This run uses the ASAP7 PDK with modified .lib files. The gates' delay, capacitance and power values were changed, so the results differ from those of the original ASAP7. The other PDK files (.lef, .gds, wire RC) are unchanged.

### src/rtl/alu_request_arbiter.sv
// alu_request_arbiter: shares one combinational ALU between the main datapath
// (port 0) and the branch/compare unit (port 1). It arbitrates round-robin,
// drives the ALU from registers and returns the result over a valid/ready
// handshake. At most one operation is in flight at a time.
module alu_request_arbiter #(
    parameter int WIDTH = 32,
    parameter int OPW   = 4,
    parameter int SHW   = 5,
    parameter int CNTW  = 16
) (
    input  logic             clk,
    input  logic             rst,
    input  logic [1:0]       ReqValid,
    output logic [1:0]       ReqReady,
    input  logic [WIDTH-1:0] ReqA0,
    input  logic [WIDTH-1:0] ReqB0,
    input  logic [WIDTH-1:0] ReqA1,
    input  logic [WIDTH-1:0] ReqB1,
    input  logic [OPW-1:0]   ReqOps0,
    input  logic [OPW-1:0]   ReqOps1,
    input  logic [SHW-1:0]   ReqShamt0,
    input  logic [SHW-1:0]   ReqShamt1,
    output logic [1:0]       RespValid,
    input  logic [1:0]       RespReady,
    output logic [WIDTH-1:0] RespData,
    output logic             RespCarry,
    output logic             RespZero,
    output logic             RespSign,
    output logic             RespEqual,
    output logic [WIDTH-1:0] AluA,
    output logic [WIDTH-1:0] AluB,
    output logic [OPW-1:0]   AluOps,
    output logic [SHW-1:0]   AluShamt,
    input  logic [WIDTH-1:0] AluOut,
    input  logic             AluCarry,
    input  logic             AluZero,
    input  logic             AluSign,
    input  logic             AluEqual,
    output logic             Busy,
    output logic [CNTW-1:0]  GrantCnt0,
    output logic [CNTW-1:0]  GrantCnt1
);

    typedef enum logic [1:0] {
        IDLE = 2'd0,
        EXEC = 2'd1,
        RESP = 2'd2
    } state_t;

    state_t     state;
    state_t     stateNext;
    logic       prio;       // port favoured when both request
    logic       gntId;      // port owning the in-flight operation
    logic [1:0] grant;      // one-hot grant, only non-zero in IDLE
    logic       gntSel;
    logic       respDone;

    // Saturating increment for the per-port grant counters.
    function automatic logic [CNTW-1:0] satInc(input logic [CNTW-1:0] v);
        return (&v) ? v : v + 1'b1;
    endfunction

    // Next state and round-robin grant selection.
    always_comb begin
        stateNext = state;
        grant     = 2'b00;
        respDone  = 1'b0;
        case (state)
            IDLE: begin
                unique case (ReqValid)
                    2'b01:   grant = 2'b01;
                    2'b10:   grant = 2'b10;
                    2'b11:   grant = prio ? 2'b10 : 2'b01;
                    default: grant = 2'b00;
                endcase
                if (grant != 2'b00) begin
                    stateNext = EXEC;
                end
            end
            EXEC: begin
                stateNext = RESP;
            end
            RESP: begin
                respDone = RespReady[gntId];
                if (respDone) begin
                    stateNext = IDLE;
                end
            end
            default: begin
                stateNext = IDLE;
            end
        endcase
    end

    assign gntSel   = grant[1];
    assign ReqReady = grant & {2{rst}};
    assign Busy     = (state != IDLE);

    // State, operand stage, result capture and grant counters.
    always_ff @(posedge clk) begin
        if (!rst) begin
            state     <= IDLE;
            prio      <= 1'b0;
            gntId     <= 1'b0;
            AluA      <= '0;
            AluB      <= '0;
            AluOps    <= '0;
            AluShamt  <= '0;
            RespValid <= 2'b00;
            RespData  <= '0;
            RespCarry <= 1'b0;
            RespZero  <= 1'b0;
            RespSign  <= 1'b0;
            RespEqual <= 1'b0;
            GrantCnt0 <= '0;
            GrantCnt1 <= '0;
        end else begin
            state <= stateNext;
            case (state)
                IDLE: begin
                    if (grant != 2'b00) begin
                        gntId    <= gntSel;
                        AluA     <= gntSel ? ReqA1 : ReqA0;
                        AluB     <= gntSel ? ReqB1 : ReqB0;
                        AluOps   <= gntSel ? ReqOps1 : ReqOps0;
                        AluShamt <= gntSel ? ReqShamt1 : ReqShamt0;
                        if (gntSel) begin
                            GrantCnt1 <= satInc(GrantCnt1);
                        end else begin
                            GrantCnt0 <= satInc(GrantCnt0);
                        end
                    end
                end
                EXEC: begin
                    RespData  <= AluOut;
                    RespCarry <= AluCarry;
                    RespZero  <= AluZero;
                    RespSign  <= AluSign;
                    RespEqual <= AluEqual;
                    RespValid <= gntId ? 2'b10 : 2'b01;
                end
                RESP: begin
                    if (respDone) begin
                        RespValid <= 2'b00;
                        prio      <= ~gntId;
                    end
                end
                default: begin
                    RespValid <= 2'b00;
                end
            endcase
        end
    end

endmodule

### config.mk
export PLATFORM = asap7
export DESIGN_NAME = alu_request_arbiter
export DESIGN_NICKNAME = d
export VERILOG_FILES = /design/src/rtl/alu_request_arbiter.sv
export SDC_FILE = /design/constraint.sdc
export NUM_CORES = 1
export LEC_CHECK = 0
export BUFFER_PORTS_ARGS = -buffer_cell BUFx2_ASAP7_75t_R
export CAP_MARGIN = 20
export CORE_ASPECT_RATIO = 1.4
export CORE_MARGIN = 1.5
export CORE_UTILIZATION = 56
export CORNER = TC
export CTS_BUF_LIST = BUFx8_ASAP7_75t_R
export CTS_CLUSTER_SIZE = 14
export DETAILED_ROUTE_END_ITERATION = 12
export PLACE_DENSITY = 0.95
export RECOVER_POWER = 50
export SLEW_MARGIN = 25
export SYNTH_ARGS = -nofsm -noshare
export SYNTH_HDL_FRONTEND = slang
export SYNTH_SLANG_ARGS = --single-unit
export TC_NLDM_LIB_FILES = /design/modified/asap7sc7p5t_AO_RVT_TT_nldm_211120.lib /design/modified/asap7sc7p5t_INVBUF_RVT_TT_nldm_220122.lib /design/modified/asap7sc7p5t_OA_RVT_TT_nldm_211120.lib /design/modified/asap7sc7p5t_SIMPLE_RVT_TT_nldm_211120.lib /design/modified/asap7sc7p5t_SEQ_RVT_TT_nldm_220123.lib
### constraint.sdc
# times in ps, capacitances in fF
create_clock -name clk -period 690 [get_ports clk]
set_input_delay 103.5 -clock clk [delete_from_list [all_inputs] [get_ports clk]]
set_output_delay 103.5 -clock clk [all_outputs]
set_load 10 [all_outputs]
### asap7_excerpts/config.mk
# Excerpt of asap7/config.mk
# A value set with ?= is a default, which the design's own settings replace.
export DONT_USE_CELLS          = *x1p*_ASAP7* *xp*_ASAP7*
export DONT_USE_CELLS          += SDF* ICG*
export IO_PLACER_H             ?= M4
export IO_PLACER_V             ?= M5
export PLACE_DENSITY ?= 0.60
export MIN_ROUTING_LAYER       ?= M2
export MIN_CLK_ROUTING_LAYER   ?= M4
export MAX_ROUTING_LAYER       ?= M7
### asap7_excerpts/tech.lef
# Excerpt of asap7/lef/asap7_tech_1x_201209.lef
LAYER M2
  TYPE ROUTING ;
  DIRECTION HORIZONTAL ;
  WIDTH 0.018 ;
  PITCH 0.045 0.036 ;
END M2
LAYER M3
  TYPE ROUTING ;
  DIRECTION VERTICAL ;
  PITCH 0.036 ;
  WIDTH 0.018 ;
END M3
LAYER M4
  TYPE ROUTING ;
  DIRECTION HORIZONTAL ;
  PITCH 0.048 ;
  WIDTH 0.024 ;
END M4
LAYER M5
  TYPE ROUTING ;
  DIRECTION VERTICAL ;
  PITCH 0.048 ;
  WIDTH 0.024 ;
END M5
LAYER M6
  TYPE ROUTING ;
  DIRECTION HORIZONTAL ;
  PITCH 0.064 ;
  WIDTH 0.032 ;
END M6
LAYER M7
  TYPE ROUTING ;
  DIRECTION VERTICAL ;
  PITCH 0.064 ;
  WIDTH 0.032 ;
  TYPE ROUTING ;
  DIRECTION VERTICAL ;
END M7
# Excerpt of asap7/lef/asap7sc7p5t_28_R_1x_220121a.lef
SITE asap7sc7p5t
  CLASS CORE ;
  SIZE 0.054 BY 0.270 ;
END asap7sc7p5t
### asap7_excerpts/setRC.tcl
# Excerpt of asap7/setRC.tcl
# kohm/um and fF/um, for estimates until the routed wires are extracted.
set_layer_rc -layer M2 -resistance 4.62311E-02 -capacitance 1.84542E-01
set_layer_rc -layer M3 -resistance 3.63251E-02 -capacitance 1.53955E-01
set_layer_rc -layer M4 -resistance 2.03083E-02 -capacitance 1.89434E-01
set_layer_rc -layer M5 -resistance 1.93005E-02 -capacitance 1.71593E-01
set_layer_rc -layer M6 -resistance 1.18619E-02 -capacitance 1.76146E-01
set_layer_rc -layer M7 -resistance 1.25311E-02 -capacitance 1.47030E-01
set_wire_rc -signal -resistance 3.23151E-02 -capacitance 1.73323E-01
set_wire_rc -clock -resistance 5.13971E-02 -capacitance 1.44549E-01
### asap7_excerpts/modified/cells.lib
/* modified .lib: these are not the original PDK's values */
/* Excerpt of the modified library that the flow read. Cells: for some kinds of gate, the type with
   the most total area after synthesis of the first run. Some cells of the worst setup path after
   layout of the first run are included. Delay tables are given for some arcs of that path, cut to
   the rows and columns near its slews and loads. Where several tables fit an arc's edges, the
   slowest sets its delay; tables that set no delay on this path are left out. Further tables are
   examples, with their first few index points only. Units and nominal conditions, the same in each
   file, are given once. Everything else is left out. */
/* /design/modified/asap7sc7p5t_AO_RVT_TT_nldm_211120.lib (modified) */
library (asap7sc7p5t_AO_RVT_TT_nldm_211120) {
  delay_model : table_lookup;
  capacitive_load_unit (1,ff);
  leakage_power_unit : "1pW";
  time_unit : "1ps";
  voltage_unit : "1V";
  nom_voltage : 0.7;
  lu_table_template (delay_template_7x7_x1) {
    variable_1 : input_net_transition;
    variable_2 : total_output_net_capacitance;
  }
  cell (AO21x1_ASAP7_75t_R) {
    area : 0.08748;
    leakage_power () {
      value : 139.533;
    }
    pin (Y) {
      direction : output;
      function : "(A1 * A2) + (B)";
      max_capacitance : 46.08;
      timing () {
        related_pin : "A1";
        timing_sense : positive_unate;
        timing_type : combinational;
        cell_rise (delay_template_7x7_x1) {
          index_1 ("5, 10, 20");
          index_2 ("0.72, 1.44, 2.88");
          values ( \
            "14.4725, 17.3131, 22.4747", \
            "15.4342, 18.2734, 23.4303", \
            "17.2006, 20.0428, 25.2102" \
          );
        }
      }
    }
    pin (A1) {
      direction : input;
      capacitance : 0.478181;
    }
    pin (A2) {
      direction : input;
      capacitance : 0.490217;
    }
    pin (B) {
      direction : input;
      capacitance : 0.490834;
    }
  }
}
/* /design/modified/asap7sc7p5t_INVBUF_RVT_TT_nldm_220122.lib (modified) */
library (asap7sc7p5t_INVBUF_RVT_TT_nldm_211120) {
  lu_table_template (delay_template_7x7_x1) {
    variable_1 : input_net_transition;
    variable_2 : total_output_net_capacitance;
  }
  cell (BUFx2_ASAP7_75t_R) {
    area : 0.0729;
    leakage_power () {
      value : 100.955;
    }
    pin (Y) {
      direction : output;
      function : "A";
      max_capacitance : 92.16;
      timing () {
        related_pin : "A";
        timing_sense : positive_unate;
        timing_type : combinational;
        cell_fall (delay_template_7x7_x1) {
          index_1 ("5, 10, 20");
          index_2 ("2.88, 5.76, 11.52, 23.04, 46.08");
          values ( \
            "18.5052, 23.0312, 31.3545, 47.5526, 79.8126", \
            "19.9732, 24.4998, 32.8234, 49.0512, 81.2928", \
            "23.0644, 27.5333, 35.9447, 52.1645, 84.4669" \
          );
        }
      }
    }
    pin (A) {
      direction : input;
      capacitance : 0.406052;
    }
  }
  cell (INVx1_ASAP7_75t_R) {
    area : 0.04374;
    leakage_power () {
      value : 54.2283;
    }
    pin (Y) {
      direction : output;
      function : "!A";
      max_capacitance : 46.08;
      timing () {
        related_pin : "A";
        timing_sense : negative_unate;
        timing_type : combinational;
        cell_rise (delay_template_7x7_x1) {
          index_1 ("5, 10");
          index_2 ("0.72, 1.44");
          values ( \
            "4.21336, 6.00316", \
            "5.30661, 7.0857" \
          );
        }
      }
    }
    pin (A) {
      direction : input;
      capacitance : 0.502142;
    }
  }
}
/* /design/modified/asap7sc7p5t_OA_RVT_TT_nldm_211120.lib (modified) */
library (asap7sc7p5t_OA_RVT_TT_nldm_211120) {
  lu_table_template (delay_template_7x7_x1) {
    variable_1 : input_net_transition;
    variable_2 : total_output_net_capacitance;
  }
  power_lut_template (power_template_7x7_x1) {
    variable_1 : input_transition_time;
    variable_2 : total_output_net_capacitance;
  }
  cell (OA211x2_ASAP7_75t_R) {
    area : 0.11664;
    leakage_power () {
      value : 153.693;
    }
    pin (Y) {
      direction : output;
      function : "(A1 * B * C) + (A2 * B * C)";
      max_capacitance : 92.16;
      timing () {
        related_pin : "B";
        timing_sense : positive_unate;
        timing_type : combinational;
        when : "(A1 * A2 * C)";
        cell_fall (delay_template_7x7_x1) {
          index_1 ("10, 20");
          index_2 ("1.44, 2.88");
          values ( \
            "32.0468, 35.5639", \
            "34.9181, 38.4183" \
          );
        }
      }
      internal_power () {
        related_pin : "C";
        when : "(!A1 * A2 * B)";
        rise_power (power_template_7x7_x1) {
          index_1 ("5, 10");
          index_2 ("1.44, 2.88");
          values ( \
            "0.211643, 0.218595", \
            "0.209426, 0.216535" \
          );
        }
      }
    }
    pin (A1) {
      direction : input;
      capacitance : 0.390474;
    }
    pin (A2) {
      direction : input;
      capacitance : 0.413526;
    }
    pin (B) {
      direction : input;
      capacitance : 0.31505;
    }
    pin (C) {
      direction : input;
      capacitance : 0.323563;
    }
  }
}
/* /design/modified/asap7sc7p5t_SIMPLE_RVT_TT_nldm_211120.lib (modified) */
library (asap7sc7p5t_SIMPLE_RVT_TT_nldm_211120) {
  lu_table_template (delay_template_7x7_x1) {
    variable_1 : input_net_transition;
    variable_2 : total_output_net_capacitance;
  }
  power_lut_template (power_template_7x7_x1) {
    variable_1 : input_transition_time;
    variable_2 : total_output_net_capacitance;
  }
  cell (AND2x2_ASAP7_75t_R) {
    area : 0.08748;
    leakage_power () {
      value : 182.739;
    }
    pin (Y) {
      direction : output;
      function : "(A * B)";
      max_capacitance : 92.16;
      timing () {
        related_pin : "A";
        timing_sense : positive_unate;
        timing_type : combinational;
        cell_fall (delay_template_7x7_x1) {
          index_1 ("80, 160");
          index_2 ("1.44, 2.88");
          values ( \
            "33.6077, 36.3578", \
            "44.8196, 47.8635" \
          );
        }
      }
      timing () {
        related_pin : "B";
        timing_sense : positive_unate;
        timing_type : combinational;
        cell_fall (delay_template_7x7_x1) {
          index_1 ("5, 10, 20, 40");
          index_2 ("1.44, 2.88, 5.76");
          values ( \
            "15.2061, 17.6817, 21.92", \
            "16.5583, 19.0476, 23.2836", \
            "19.498, 21.9711, 26.2188", \
            "24.6661, 27.225, 31.4596" \
          );
        }
      }
      internal_power () {
        related_pin : "B";
        rise_power (power_template_7x7_x1) {
          index_1 ("5, 10");
          index_2 ("1.44, 2.88, 5.76");
          values ( \
            "0.145331, 0.15191, 0.158647", \
            "0.142523, 0.149031, 0.155922" \
          );
        }
      }
    }
    pin (A) {
      direction : input;
      capacitance : 0.512326;
    }
    pin (B) {
      direction : input;
      capacitance : 0.557901;
    }
  }
  cell (NAND2x1_ASAP7_75t_R) {
    area : 0.08748;
    leakage_power () {
      value : 110.395;
    }
    pin (Y) {
      direction : output;
      function : "(!A) + (!B)";
      max_capacitance : 46.08;
      timing () {
        related_pin : "A";
        timing_sense : negative_unate;
        timing_type : combinational;
        cell_rise (delay_template_7x7_x1) {
          index_1 ("5, 10, 20");
          index_2 ("0.72, 1.44");
          values ( \
            "9.44316, 12.1406", \
            "11.0042, 13.7901", \
            "14.3331, 17.0666" \
          );
        }
      }
    }
    pin (A) {
      direction : input;
      capacitance : 0.851557;
    }
    pin (B) {
      direction : input;
      capacitance : 0.851685;
    }
  }
  cell (NOR2x1_ASAP7_75t_R) {
    area : 0.08748;
    leakage_power () {
      value : 117.35;
    }
    pin (Y) {
      direction : output;
      function : "(!A * !B)";
      max_capacitance : 46.08;
      timing () {
        related_pin : "A";
        timing_sense : negative_unate;
        timing_type : combinational;
        cell_rise (delay_template_7x7_x1) {
          index_1 ("5, 10");
          index_2 ("0.72, 1.44, 2.88");
          values ( \
            "9.8759, 12.8614, 18.7428", \
            "11.4759, 14.4849, 20.3969" \
          );
        }
      }
    }
    pin (A) {
      direction : input;
      capacitance : 0.921251;
    }
    pin (B) {
      direction : input;
      capacitance : 0.935806;
    }
  }
  cell (OR3x1_ASAP7_75t_R) {
    area : 0.08748;
    leakage_power () {
      value : 113.604;
    }
    pin (Y) {
      direction : output;
      function : "(A) + (B) + (C)";
      max_capacitance : 46.08;
      timing () {
        related_pin : "A";
        timing_sense : positive_unate;
        timing_type : combinational;
        cell_rise (delay_template_7x7_x1) {
          index_1 ("5, 10");
          index_2 ("0.72, 1.44, 2.88");
          values ( \
            "13.4377, 16.5286, 22.4025", \
            "15.1302, 18.2152, 24.0984" \
          );
        }
      }
    }
    pin (A) {
      direction : input;
      capacitance : 0.520528;
    }
    pin (B) {
      direction : input;
      capacitance : 0.486695;
    }
    pin (C) {
      direction : input;
      capacitance : 0.486946;
    }
  }
  cell (XNOR2x2_ASAP7_75t_R) {
    area : 0.16038;
    leakage_power () {
      value : 245.998;
    }
    pin (Y) {
      direction : output;
      function : "(A * B) + (!A * !B)";
      max_capacitance : 92.16;
      timing () {
        related_pin : "A";
        timing_sense : positive_unate;
        timing_type : combinational;
        when : "B";
        cell_rise (delay_template_7x7_x1) {
          index_1 ("5, 10, 20");
          index_2 ("1.44, 2.88");
          values ( \
            "16.9815, 19.8474", \
            "17.8769, 20.7424", \
            "19.6202, 22.4762" \
          );
        }
      }
    }
    pin (A) {
      direction : input;
      capacitance : 0.914296;
    }
    pin (B) {
      direction : input;
      capacitance : 0.883927;
    }
  }
}
/* /design/modified/asap7sc7p5t_SEQ_RVT_TT_nldm_220123.lib (modified) */
library (asap7sc7p5t_SEQ_RVT_TT_nldm_220123) {
  lu_table_template (delay_template_7x7) {
    variable_1 : input_net_transition;
    variable_2 : total_output_net_capacitance;
  }
  power_lut_template (passive_power_template_7x1) {
    variable_1 : input_transition_time;
  }
  cell (DFFHQNx1_ASAP7_75t_R) {
    area : 0.2916;
    leakage_power () {
      value : 234.332;
    }
    pin (QN) {
      direction : output;
      function : "IQN";
      max_capacitance : 46.08;
      timing () {
        related_pin : "CLK";
        timing_sense : non_unate;
        timing_type : rising_edge;
        cell_fall (delay_template_7x7) {
          index_1 ("5, 10, 20");
          index_2 ("0.72, 1.44");
          values ( \
            "50.3901, 56.1983", \
            "52.3202, 58.1268", \
            "55.9514, 61.7597" \
          );
        }
      }
    }
    pin (CLK) {
      direction : input;
      capacitance : 0.332315;
      internal_power () {
        when : "(!D * !QN)";
        fall_power (passive_power_template_7x1) {
          index_1 ("5, 10");
          values ( \
            "0.476285, 0.473436" \
          );
        }
      }
    }
    pin (D) {
      direction : input;
      capacitance : 0.391175;
    }
    ff (IQN,IQNN) {
      clocked_on : "CLK";
      next_state : "!D";
    }
  }
}
# results with the modified .lib
* The excerpt's cells in the synthesized netlist of the first run
** Cells by type
- DFFHQNx1 :: count 147, total area 42.865 µm²
- AND2x2 :: count 161, total area 14.084 µm²
- OA211x2 :: count 117, total area 13.647 µm²
- BUFx2 :: count 128, total area 9.331 µm²
- OR3x1 :: count 92, total area 8.048 µm²
- INVx1 :: count 151, total area 6.605 µm²
- AO21x1 :: count 39, total area 3.412 µm²
- XNOR2x2 :: count 9, total area 1.443 µm²
- NAND2x1 :: count 10, total area 0.875 µm²
- NOR2x1 :: count 4, total area 0.350 µm²
- types not in the excerpt (19) :: count 122, total area 14.245 µm²
- total :: count 980, total area 114.905 µm²

* Cell delays on the worst setup path of the routed design of the first run
With extracted wires. A load is pins plus wire; the timer also models wire resistance, so a delay can differ from the table's value at that load.
** Launch
- Kind :: register -> output
- Launch clock arrival :: 48.7 ps
** Arc by arc
- DFFHQNx1 :: arc CLK to QN, edge in and out rise to fall, wire delay to the input 0.0 ps, slew at the input 11.2 ps, fanout 1, load capacitance 0.42 fF, cell delay 50.3 ps, arrival at the output 99.0 ps
- BUFx2 :: arc A to Y, edge in and out fall to fall, wire delay to the input 0.0 ps, slew at the input 17.5 ps, fanout 43, load capacitance 26.16 fF, cell delay 53.1 ps, arrival at the output 152.1 ps
- AND2x2 :: arc A to Y, edge in and out fall to fall, wire delay to the input 2.6 ps, slew at the input 87.2 ps, fanout 4, load capacitance 2.39 fF, cell delay 36.3 ps, arrival at the output 191.0 ps
- OA211x2 :: arc B to Y, edge in and out fall to fall, wire delay to the input 0.4 ps, slew at the input 12.8 ps, fanout 3, load capacitance 2.11 fF, cell delay 34.4 ps, arrival at the output 225.8 ps
- AND2x2 :: arc B to Y, edge in and out fall to fall, wire delay to the input 0.2 ps, slew at the input 15.6 ps, fanout 1, load capacitance 0.58 fF, cell delay 16.7 ps, arrival at the output 242.8 ps
- BUFx2 :: arc A to Y, edge in and out fall to fall, wire delay to the input 0.1 ps, slew at the input 8.3 ps, fanout 1, load capacitance 10.29 fF, cell delay 29.9 ps, arrival at the output 272.7 ps
** At the end point
- Data arrival time :: 273.8 ps
- Required time :: 586.5 ps
- Slack :: 312.7 ps

# results with the modified .lib
==> run summary, run 1 <==
Status: complete, no violations
Syn Std Cell Area: 114.9 um^2
Finished Layout Cells: 1296
Core area: 201.6 um^2
GP Congestion: 0.5685
Port Buf Inserts: 333
Reg clk slew, reported paths: 12 ps
Power Total: 0.6153 mW
Post-CTS Setup Bufs: 0
Arrival time worst endpoint: 274 ps
Flop pwr share: 40.2%
Final Critical Period: 377.3 ps
Fill cells: 993
Crit share post-route: 54.68%
Final setup fails: 0
Clock power share: 22.5%
Drt wl/cell: 2.130 um
Crit-path max cell delay: 53 ps
Number of synthesized register bits: 147
Die width: 15.11 um
Placed Cells: 1265
First-pass GRT wire length: 4113 um
Via density per instance: 6.848
Pleak: 119.0 nW
Largest cells by area after synthesis: DFFHQNx1, AND2x2, OA211x2, BUFx2, OR3x1
CTS tree: done
Place WS: 349.5 ps
Ys Warns: 1
Fin. max-slew vios: 0
FF+latch area: 42.87 um^2
RSZ-0062 raised after global routing: no
IO Count: 334
Number of buffers created by CTS: 17
Routed wire length: 2760 um
Critical-path cell list: BUFx2 > AND2x2 > OA211x2 > AND2x2 > BUFx2
Yosys cell types: 29
Row count: 62
CTS Buffer Depth: 2
Switching portion of total power: 36.75%
Setup crit end kind: primary output
Worst VDD drop: 1576 uV
Top cell type by total area after synthesis: DFFHQNx1
Worst slew pin tran: 270.2 ps
DRC Markers: 0
Skew final: 3.167 ps
Area growth from synthesis to layout: 14.78%
Post-synth top area share: 37.30%
Post-route setup TNS: 0 ps
Resized cells post-CTS: 0
Clock Tree Root: BUFx8
H-tree depth: 4
Vias in the first global route: 8367
Seq/Total Area, Yosys: 37.30%
Post-DP Area: 127.7 um^2
Violation count after the first detailed-route iteration: 248
Int Pwr: 0.3891 mW
Worst slew margin: 15.55%
Pin count of the biggest net entering global routing: 97
Avg Synthesized Cell Area: 0.1173 um^2
Startpoint Class: flop
Design Area, Final: 131.9 um^2
Cts hold-fix bufs: 0
Hold Vio Cnt, Final: 0
F_max: 2651 MHz
Crit path max fanout: 43
Cells after Synth: 980
DPL Wire Length: 2089 um
Global Route Usage Sum: 10.68%
Psw: 0.2262 mW
Final setup margin: 312.7 ps
Syn Nets: 1168
GRT overflow: 0
Wl on M2: 833 um
Final net count: 1348
Hold WC Path Type: flop to flop
Slowest stage cell, crit path: BUFx2
Clk Latency, worst-skew pair: 50 ps
Multi-input gate area: 49.75 um^2
Die boundary height: 19.95 um
Full die area: 301.3 um^2
Initial Util: 57.00%
Post-route ant nets: 0
Power density over the cells: 4666 nW/um^2
Gate power share: 37.3%
ANT cells: 0
CP Data Required Time: 587 ps
M3 WL post-DR: 1211 um
M4 wire length: 357 um
Max-cap viol count: 0
Via Count: 8875
Sink Count: 147
Layout cell share with drive strength beyond 1: 57.00%
Critical path class: flop to primary output
First-pass detailed-route iteration total: 4
-- metal layers --
metal	part of all wire (%)	vias up	GRT usage, %
M1	-	3451	-
M2	30	4462	19.98
M3	44	717	20.07
M4	13	229	5.167
M5	13	8	7.717
M6	0	8	0
M7	0	-	0
-- worst paths after layout --
path | cells past startpoint | slack (ps) | endpoint | startpoint
setup / recovery | 5 | 313 | ReqReady[0] | state[1]
hold / removal | 1 | 59 | GrantCnt0[15] | GrantCnt0[15]
setup reg to reg | 6 | 313 | AluA[18] | state[1]
hold reg to reg | 1 | 59 | GrantCnt0[15] | GrantCnt0[15]
-- sequential cells by signal, indices dropped and copies added, names as in the netlist --
register   flops
RespData      32
GrantCnt1     16
RespValid      2
RespEqual      1
RespSign       1
AluB          32
RespCarry      1
AluA          32
prio           1
AluShamt       5
state          2
gntId          1
GrantCnt0     16
AluOps         4
RespZero       1
-- cell usage after synthesis, drive strengths merged --
master and n:
NOR2 4, AO21 39, OA21 5, OR5 7
AND2 162, BUF 177, INV 152, AOI211 2
OR4 15, AND3 15, OAI21 10, OA211 117
AO211 1, AO32 2, OR3 92, NOR3 2
NAND2 10, DFFHQN 147, XNOR2 9, AOI21 7
AND5 1, OR2 4
-- stage by stage --
stage	hold WS (ps)	utilization (%)
finish	58.75	65.43
floorplan	54.96	-
CTS	58.90	65.49
global route	62.17	65.43
detailed placement	57.92	63.34
global placement	59.37	63.34
-- placed cells by master, fill, tap and decap left out, drive strengths merged, types with 9 or more instances in the layout --
cell type,instances
AND2,162
AND3,15
AO21,39
BUF,359
DFFHQN,147
INV,162
NAND2,10
OA211,117
OAI21,10
OR3,92
OR4,15
XNOR2,9
-- kinds of logic (layout without fill, tap and decap cells) --
family	count (synthesis)	in the layout	synth area share, %
AOI/OAI and AO/OA	183	183	17.73
and+or+nand+nor	312	312	24.35
DFF	147	147	37.30
buffers and inverters	329	521	19.36
xor gates and xnor gates	9	9	1.256
-- power groups by stage --
stage	sequential, mW	combinational (mW)	clock [mW]
after floorplan	0.251	0.210	0
after global placement	0.252	0.227	0
after detailed placement	0.253	0.229	0
after CTS	0.247	0.230	0.141
after global routing	0.248	0.237	0.149
final	0.247	0.229	0.139
-- area by class of cell --
cell class	instances	share of cell area, %
well taps	124	2.742
clock buffers	21	2.786
flip-flops and latches	147	32.50
clock inverters	10	0.4975
repair buffers	338	18.72
multi-input cells	504	37.72
inverters	152	5.041
-- worst max-delay path: cells and delay by family, from the launching register on --
kind,cells,cell delay (ps)
buffers and inverters,2,83
and+or+nand+nor,2,53
DFF,1,50
AOI/OAI and AO/OA,1,34
(Power assumes the default switching activity.)
==> run 2: changes to the inputs <==
ABC_AREA = 1   (was not set)
CORE_UTILIZATION = 48   (was 56)
PLACE_DENSITY = 0.89   (was 0.95)
clock period = 330 ps   (was 690 ps; I/O delays follow)
# results with the modified .lib
==> run 2 against run 1 <==
  * Register-to-register slack got worse by 260 ps
  * Largest cell class unchanged
  * Critical endpoint is now AluA[8]
  * Power rose by 110%
  * Setup slack got worse by 260 ps
  * Critical path type is now flop to flop
  * Largest power group unchanged
==> run summary, run 2 <==
Pin count of the biggest net entering global routing: 78 (-20%)
Worst slew margin: 42.85% (+27 points)
Layout cell share with drive strength beyond 1: 41.51% (-15 points)
DPL Wire Length: 2362 um (+13%)
Top cell type by total area after synthesis: DFFHQNx1
Arrival time worst endpoint: 314 ps (+40 ps)
Fin. max-slew vios: 0 (unchanged)
Critical path class: flop to flop
Initial Util: 49.18% (-7.8 points)
Crit-path leading delay family: simple AND/OR/NAND/NOR gates
Setup crit end kind: flop
Via Count: 9448 (+6.5%)
Cts hold-fix bufs: 0 (unchanged)
Final setup fails: 0 (unchanged)
DRC Markers: 0 (unchanged)
Final net count: 1541 (+14%)
Fill cells: 1314 (+32%)
Ys Warns: 1 (unchanged)
Crit path max fanout: 73 (+70%)
Full die area: 356.3 um^2 (+18%)
Routed wire length: 2977 um (+7.9%)
Wl on M2: 946 um (+14%)
Clock Tree Root: BUFx8
Post-CTS Setup Bufs: 0 (unchanged)
GRT overflow: 0 (unchanged)
Post-synth top area share: 35.59% (-1.7 points)
CTS tree: done
Worst r2r src: state[0]
Cells after Synth: 1057 (+7.9%)
Top cells by count, synth: INVx1, OAI21x1, DFFHQNx1, OA21x2, OR3x1
First-pass detailed-route iteration total: 4 (unchanged)
Worst reg2reg endpoint: AluA[8]
Number of buffers created by CTS: 17 (unchanged)
Port Buf Inserts: 333 (unchanged)
Avg Synthesized Cell Area: 0.1139 um^2 (-2.8%)
Die boundary height: 21.74 um (+9.0%)
CP Data Required Time: 366 ps (-221 ps)
Startpoint Class: flop
Row count: 68 (+9.7%)
Die width: 16.39 um (+8.5%)
Vias in the first global route: 9234 (+10%)
Commonest non-fill, non-tap cells in the layout: BUFx2, INVx1, OAI21x1
CTS Buffer Depth: 2 (unchanged)
Post-route setup TNS: 0 ps (unchanged)
Fin util: 60.95% (-4.5 points)
Worst R2R Path Depth: 6 (unchanged)
Reg clk slew, reported paths: 14 ps (+2 ps)
Core area: 244.9 um^2 (+21%)
Crit-path max cell delay: 74 ps (+21 ps)
Worst VDD drop: 2669 uV (+69%)
Global Route Usage Sum: 10.01% (-0.66 points)
Max-cap viol count: 0 (unchanged)
IO Count: 334 (unchanged)
Sink Count: 147 (unchanged)
Violation count after the first detailed-route iteration: 154 (-38%)
Ys async rst share: 0% (unchanged)
Status: complete, no violations
Post-route ant nets: 0 (unchanged)
Worst slew pin tran: 182.9 ps (-87.36 ps)
Critical-path cell list: NAND2x2 > INVx2 > OA21x2 > BUFx6f > OR3x1 > OAI21x1
Synth Flop Type: DFFHQNx1
Yosys cell types: 24 (-17%)
Drt wl/cell: 1.982 um (-6.9%)
Hold path start: ReqB0[19]
Syn Std Cell Area: 120.4 um^2 (+4.8%)
Seq/Total Area, Yosys: 35.59% (-1.7 points)
Largest cells by area after synthesis: DFFHQNx1, OAI21x1, INVx1, OA21x2, OR3x1
H-tree depth: 4 (unchanged)
Commonest non-fill, non-tap cell in the layout: BUFx2
Resized cells post-CTS: 0 (unchanged)
ANT cells: 0 (unchanged)
Pleak: 135.6 nW (+14%)
RSZ-0062 raised after global routing: no
Crit path capture: AluA[8]
FF-to-FF setup slack: 52 ps (-261 ps)
M4 wire length: 325 um (-9.0%)
F_max: 3597 MHz
Crit. path cell count: 6 (+1)
Final Critical Period: 278.0 ps
Hold WC Path Type: input port to flop
Slowest stage cell, crit path: DFFHQNx1
M3 WL post-DR: 1418 um (+17%)
Design Area, Final: 149.3 um^2 (+13%)
Skew final: 2.910 ps (-0.2573 ps)
Area growth from synthesis to layout: 23.92%
Syn Nets: 1245 (+6.6%)
GP Congestion: 0.5646 (-0.69%)
Crit path from: state[0]
Clk Latency, worst-skew pair: 50 ps (about the same)
Top Registers: AluA: 32 flops, AluB: 32 flops, RespData: 32 flops
Power density over the cells: 8490 nW/um^2 (+82%)
WP buf/inv: 2 (unchanged)
Number of synthesized register bits: 147 (unchanged)
Crit share post-route: 84.24%
Via density per instance: 6.290 (-8.1%)
Hold Vio Cnt, Final: 0 (unchanged)
Most common cell in the netlist: INVx1
Post-DP Area: 144.7 um^2 (+13%)
First-pass GRT wire length: 4590 um (+12%)
-- run 2: cell types whose count changed in the layout (fill, tap and decap cells not counted), moves of 14 or more --
cell     previous run  this run
AND2x2            162        21
AO21x1             38         7
AOI21x1             7        47
INVx1             154       240
NAND2x1            10        54
NOR2x1              4        38
OA211x2           117         0
OA21x2              5        75
OAI21x1            10       164
OR2x2               4        72
OR3x1              92        73
OR4x1              15         1
-- run 2: logic make-up after synthesis --
family	count (synthesis)	share of synthesized area [%]
buf+inv	316	13.74
xor+xnor	9	1.198
compound gates	293	27.30
simple gates	292	22.18
flops	147	35.59
-- run 2: how the worst min path moves through the flow --
stage | cells past startpoint | end
after floorplan | 2 | AluA[3]
after global placement | 3 | RespValid[0]
after detailed placement | 3 | RespValid[0]
after CTS | 3 | AluB[19]
after global routing | 3 | AluA[6]
final | 3 | AluB[19]
-- run 2: metal layers --
metal	vias to the layer above	track usage, %	part of all wire [%]
M7	-	0	0
M6	4	0	0
M5	4	5.910	9.6
M4	229	4.508	11
M3	590	19.86	48
M2	4761	18.91	32
M1	3860	-	-
-- run 2: metrics by stage --
stage / hold slack [ps] / setup WS (ps) / total power [mW] / std cells
2_1_floorplan: 52.73 / 86.86 / 0.8851 / 1057
6_report: 14.39 / 51.99 / 1.267 / 1502
4_1_cts: 11.66 / 53.35 / 1.276 / 1502
5_1_grt: 10.62 / 42.37 / 1.308 / 1502
3_3_place_gp: 56.13 / 72.06 / 0.9673 / 1470
3_5_place_dp: 56.86 / 68.79 / 0.9715 / 1470
-- run 2: report_power, final --
group          total (mW)  switching (mW)  leakage [nW]  internal (mW)
Clock               0.311           0.178          4.88          0.133
Sequential          0.519          0.0202          33.6          0.499
Combinational       0.437           0.310          97.1          0.128
-- run 2: final cells by class --
cell class              count  area, um^2  area share [%]
multi-input cells         594       60.92           40.81
flip-flops and latches    147       42.87           28.72
repair buffers            348       26.04           17.45
inverters                 245       10.79           7.229
well taps                 136       3.966           2.657
clock buffers              18       3.149           2.110
clock inverters            14       1.531           1.026
-- run 2: worst reg2reg max path, delay by kind of cell (launching register included) --
kind | cells | stage delay [ps]
compound gates | 2 | 26
flops | 1 | 74
simple gates | 2 | 132
buf+inv | 2 | 32
==> run 3: changes to the inputs <==
ABC_AREA = 0   (was 1)
CORE_UTILIZATION = 47   (was 48)
clock period = 220 ps   (was 330 ps; I/O delays follow)
# results with the modified .lib
==> run 3 against run 2 <==
  * Sequential power increased by 49%
  * Critical path type unchanged
  * Final cell count fell by 6.2%
  * Non-clock buffer count rose by 91
  * The run now ends with negative setup slack unresolved
==> run summary, run 3 (synthesized netlist as in run 1, its figures left out) <==
Status: finished with violations
Failing checks: negative setup slack
Arrival time worst endpoint: 307 ps (-7 ps)
Worst slew margin: 73.15% (+30 points)
DRC Markers: 0 (unchanged)
Global Route Usage Sum: 10.58% (+0.56 points)
Vias in the first global route: 9068 (-1.8%)
Reg clk slew, reported paths: 13 ps (about the same)
Max-cap viol count: 0 (unchanged)
Via Count: 9399 (-0.52%)
Skew final: 3.340 ps (+0.4294 ps)
Via density per instance: 6.671 (+6.0%)
Crit share post-route: 119.0% (+35 points)
Final net count: 1449 (-6.0%)
GR Util M2: 19.82% (+0.91 points)
Layout cell share with drive strength beyond 1: 60.72% (+19 points)
Post-DP Area: 137.7 um^2 (-4.8%)
Most frequent cell on the critical path: OR3x1
Clk Latency, worst-skew pair: 51 ps (about the same)
Crit path capture: AluB[6]
Design Area, Final: 146.7 um^2 (-1.7%)
Pleak: 142.0 nW (+4.8%)
Post-route ant nets: 0 (unchanged)
Violation count after the first detailed-route iteration: 279 (+81%)
GR Util M4: 4.291% (-0.22 points)
First-pass detailed-route iteration total: 4 (unchanged)
Clock Tree Root: BUFx8
Critical-path cell list: AND2x4 > BUFx6f > INVx6 > OR3x1 > BUFx10 > AND2x2 > OR3x1 > OA211x2
Worst r2r src: state[1]
F_max: 3819 MHz (+6.2%)
CTS tree: done
Crit-path max cell delay: 61 ps (-12 ps)
Final setup margin: -41.88 ps (-93.87 ps)
Initial Util: 47.50% (-1.7 points)
Worst slew pin tran: 85.92 ps (-96.96 ps)
Sink Count: 147 (unchanged)
Fill cells: 1127 (-14%)
Fin. max-slew vios: 0 (unchanged)
Final Critical Period: 261.9 ps (-16.13 ps)
Worst R2R Path Depth: 8 (+2)
Hold WC Path Type: input port to flop
Startpoint Class: flop
RSZ-0062 raised after global routing: yes
GRT overflow: 0 (unchanged)
Cts hold-fix bufs: 0 (unchanged)
Slowest stage cell, crit path: DFFHQNx1
Number of buffers created by CTS: 17 (unchanged)
Fin util: 60.63% (-0.32 points)
CP Data Required Time: 265 ps (-101 ps)
First-pass GRT wire length: 4674 um (+1.8%)
DPL Wire Length: 2426 um (+2.7%)
Port Buf Inserts: 333 (unchanged)
M3 Resource Use GR: 20.99% (+1.1 points)
Core area: 241.9 um^2 (-1.2%)
Multi-input gate area: 52.01 um^2 (-15%)
FF-to-FF setup slack: -42 ps (-94 ps)
Hold Vio Cnt, Final: 0 (unchanged)
Full die area: 348.6 um^2 (-2.2%)
Die boundary height: 21.50 um (-1.1%)
GP Congestion: 0.5732 (+1.5%)
Busiest grt layer: M3
Critical path class: flop to flop
FF+latch area: 42.87 um^2 (unchanged)
Drt wl/cell: 2.249 um (+13%)
IO Count: 334 (unchanged)
Row count: 68 (unchanged)
Pin count of the biggest net entering global routing: 70 (-10%)
Power density over the cells: 13660 nW/um^2 (+61%)
ANT cells: 0 (unchanged)
CTS Buffer Depth: 2 (unchanged)
Final setup fails: 108 (+108)
Area growth from synthesis to layout: 27.64%
Setup crit end kind: flop
Commonest non-fill, non-tap cell in the layout: BUFx2
Routed wire length: 3169 um (+6.4%)
Top Registers: AluA: 32 flops, AluB: 32 flops, RespData: 32 flops
Crit path from: state[1]
Worst reg2reg endpoint: AluB[6]
H-tree depth: 4 (unchanged)
Worst VDD drop: 3852 uV (+44%)
Die width: 16.21 um (-1.1%)
Crit path max fanout: 35 (-52%)
Commonest non-fill, non-tap cells in the layout: BUFx2, INVx1, DFFHQNx1
-- run 3: cell type report --
type	count	share of cell area [%]
multi-input cells	504	35.46
clock inverters	10	0.4672
inverters	152	4.583
repair buffers	439	25.05
clock buffers	21	2.505
flip-flops and latches	147	29.23
well taps	136	2.704
-- run 3: how the worst min path moves through the flow --
| stage | from | depth (start not counted) | endpoint |
|---|---|---|---|
| 2_1_floorplan | rst | 2 | GrantCnt0[15] |
| 5_1_grt | AluOut[8] | 2 | RespData[8] |
| 6_report | AluOut[24] | 2 | RespData[24] |
| 3_3_place_gp | AluOut[31] | 2 | RespData[31] |
| 3_5_place_dp | AluOut[0] | 2 | RespData[0] |
| 4_1_cts | AluOut[15] | 2 | RespData[15] |
-- run 3: metal layers --
metal | vias up | wire length, um | part of all wire [%]
M1 | 3653 | - | -
M2 | 4788 | 987 | 31
M3 | 707 | 1491 | 47
M4 | 251 | 339 | 11
M5 | 0 | 350 | 11
M6 | 0 | 0 | 0
M7 | - | 0 | 0
-- run 3: per-stage QoR --
step | hold slack (ps) | total power, mW | cells | setup WS, ps | TNS (ps)
after floorplan | 43.76 | 1.460 | 980 | -46.62 | -3466
after global placement | 60.71 | 1.536 | 1360 | -38.31 | -2338
after detailed placement | 60.93 | 1.543 | 1360 | -40.24 | -2580
after CTS | 4.477 | 2.006 | 1406 | -35.09 | -2900
after global routing | 1.773 | 2.062 | 1409 | -42.50 | -3756
final | 5.275 | 2.003 | 1409 | -41.88 | -3334
-- run 3: where the power goes --
part	total, mW	internal, mW	switching (mW)
registers	0.773	0.754	0.0189
logic	0.781	0.291	0.490
clock network	0.450	0.213	0.237
total	2.00	1.26	0.746
-- run 3: worst max-delay path: cells and delay by family (launching register included) --
| family | cells | cell delay, ps |
|---|---|---|
| flops | 1 | 61 |
| simple gates | 4 | 104 |
| compound gates | 1 | 30 |
| buf+inv | 3 | 44 |
-- run 3: timing repair --
action	CTS	global route
pin swaps	41	25
setup buffers	13	3
gates cloned	2	0
resized for setup	38	15
endpoints found under the setup margin	107	109
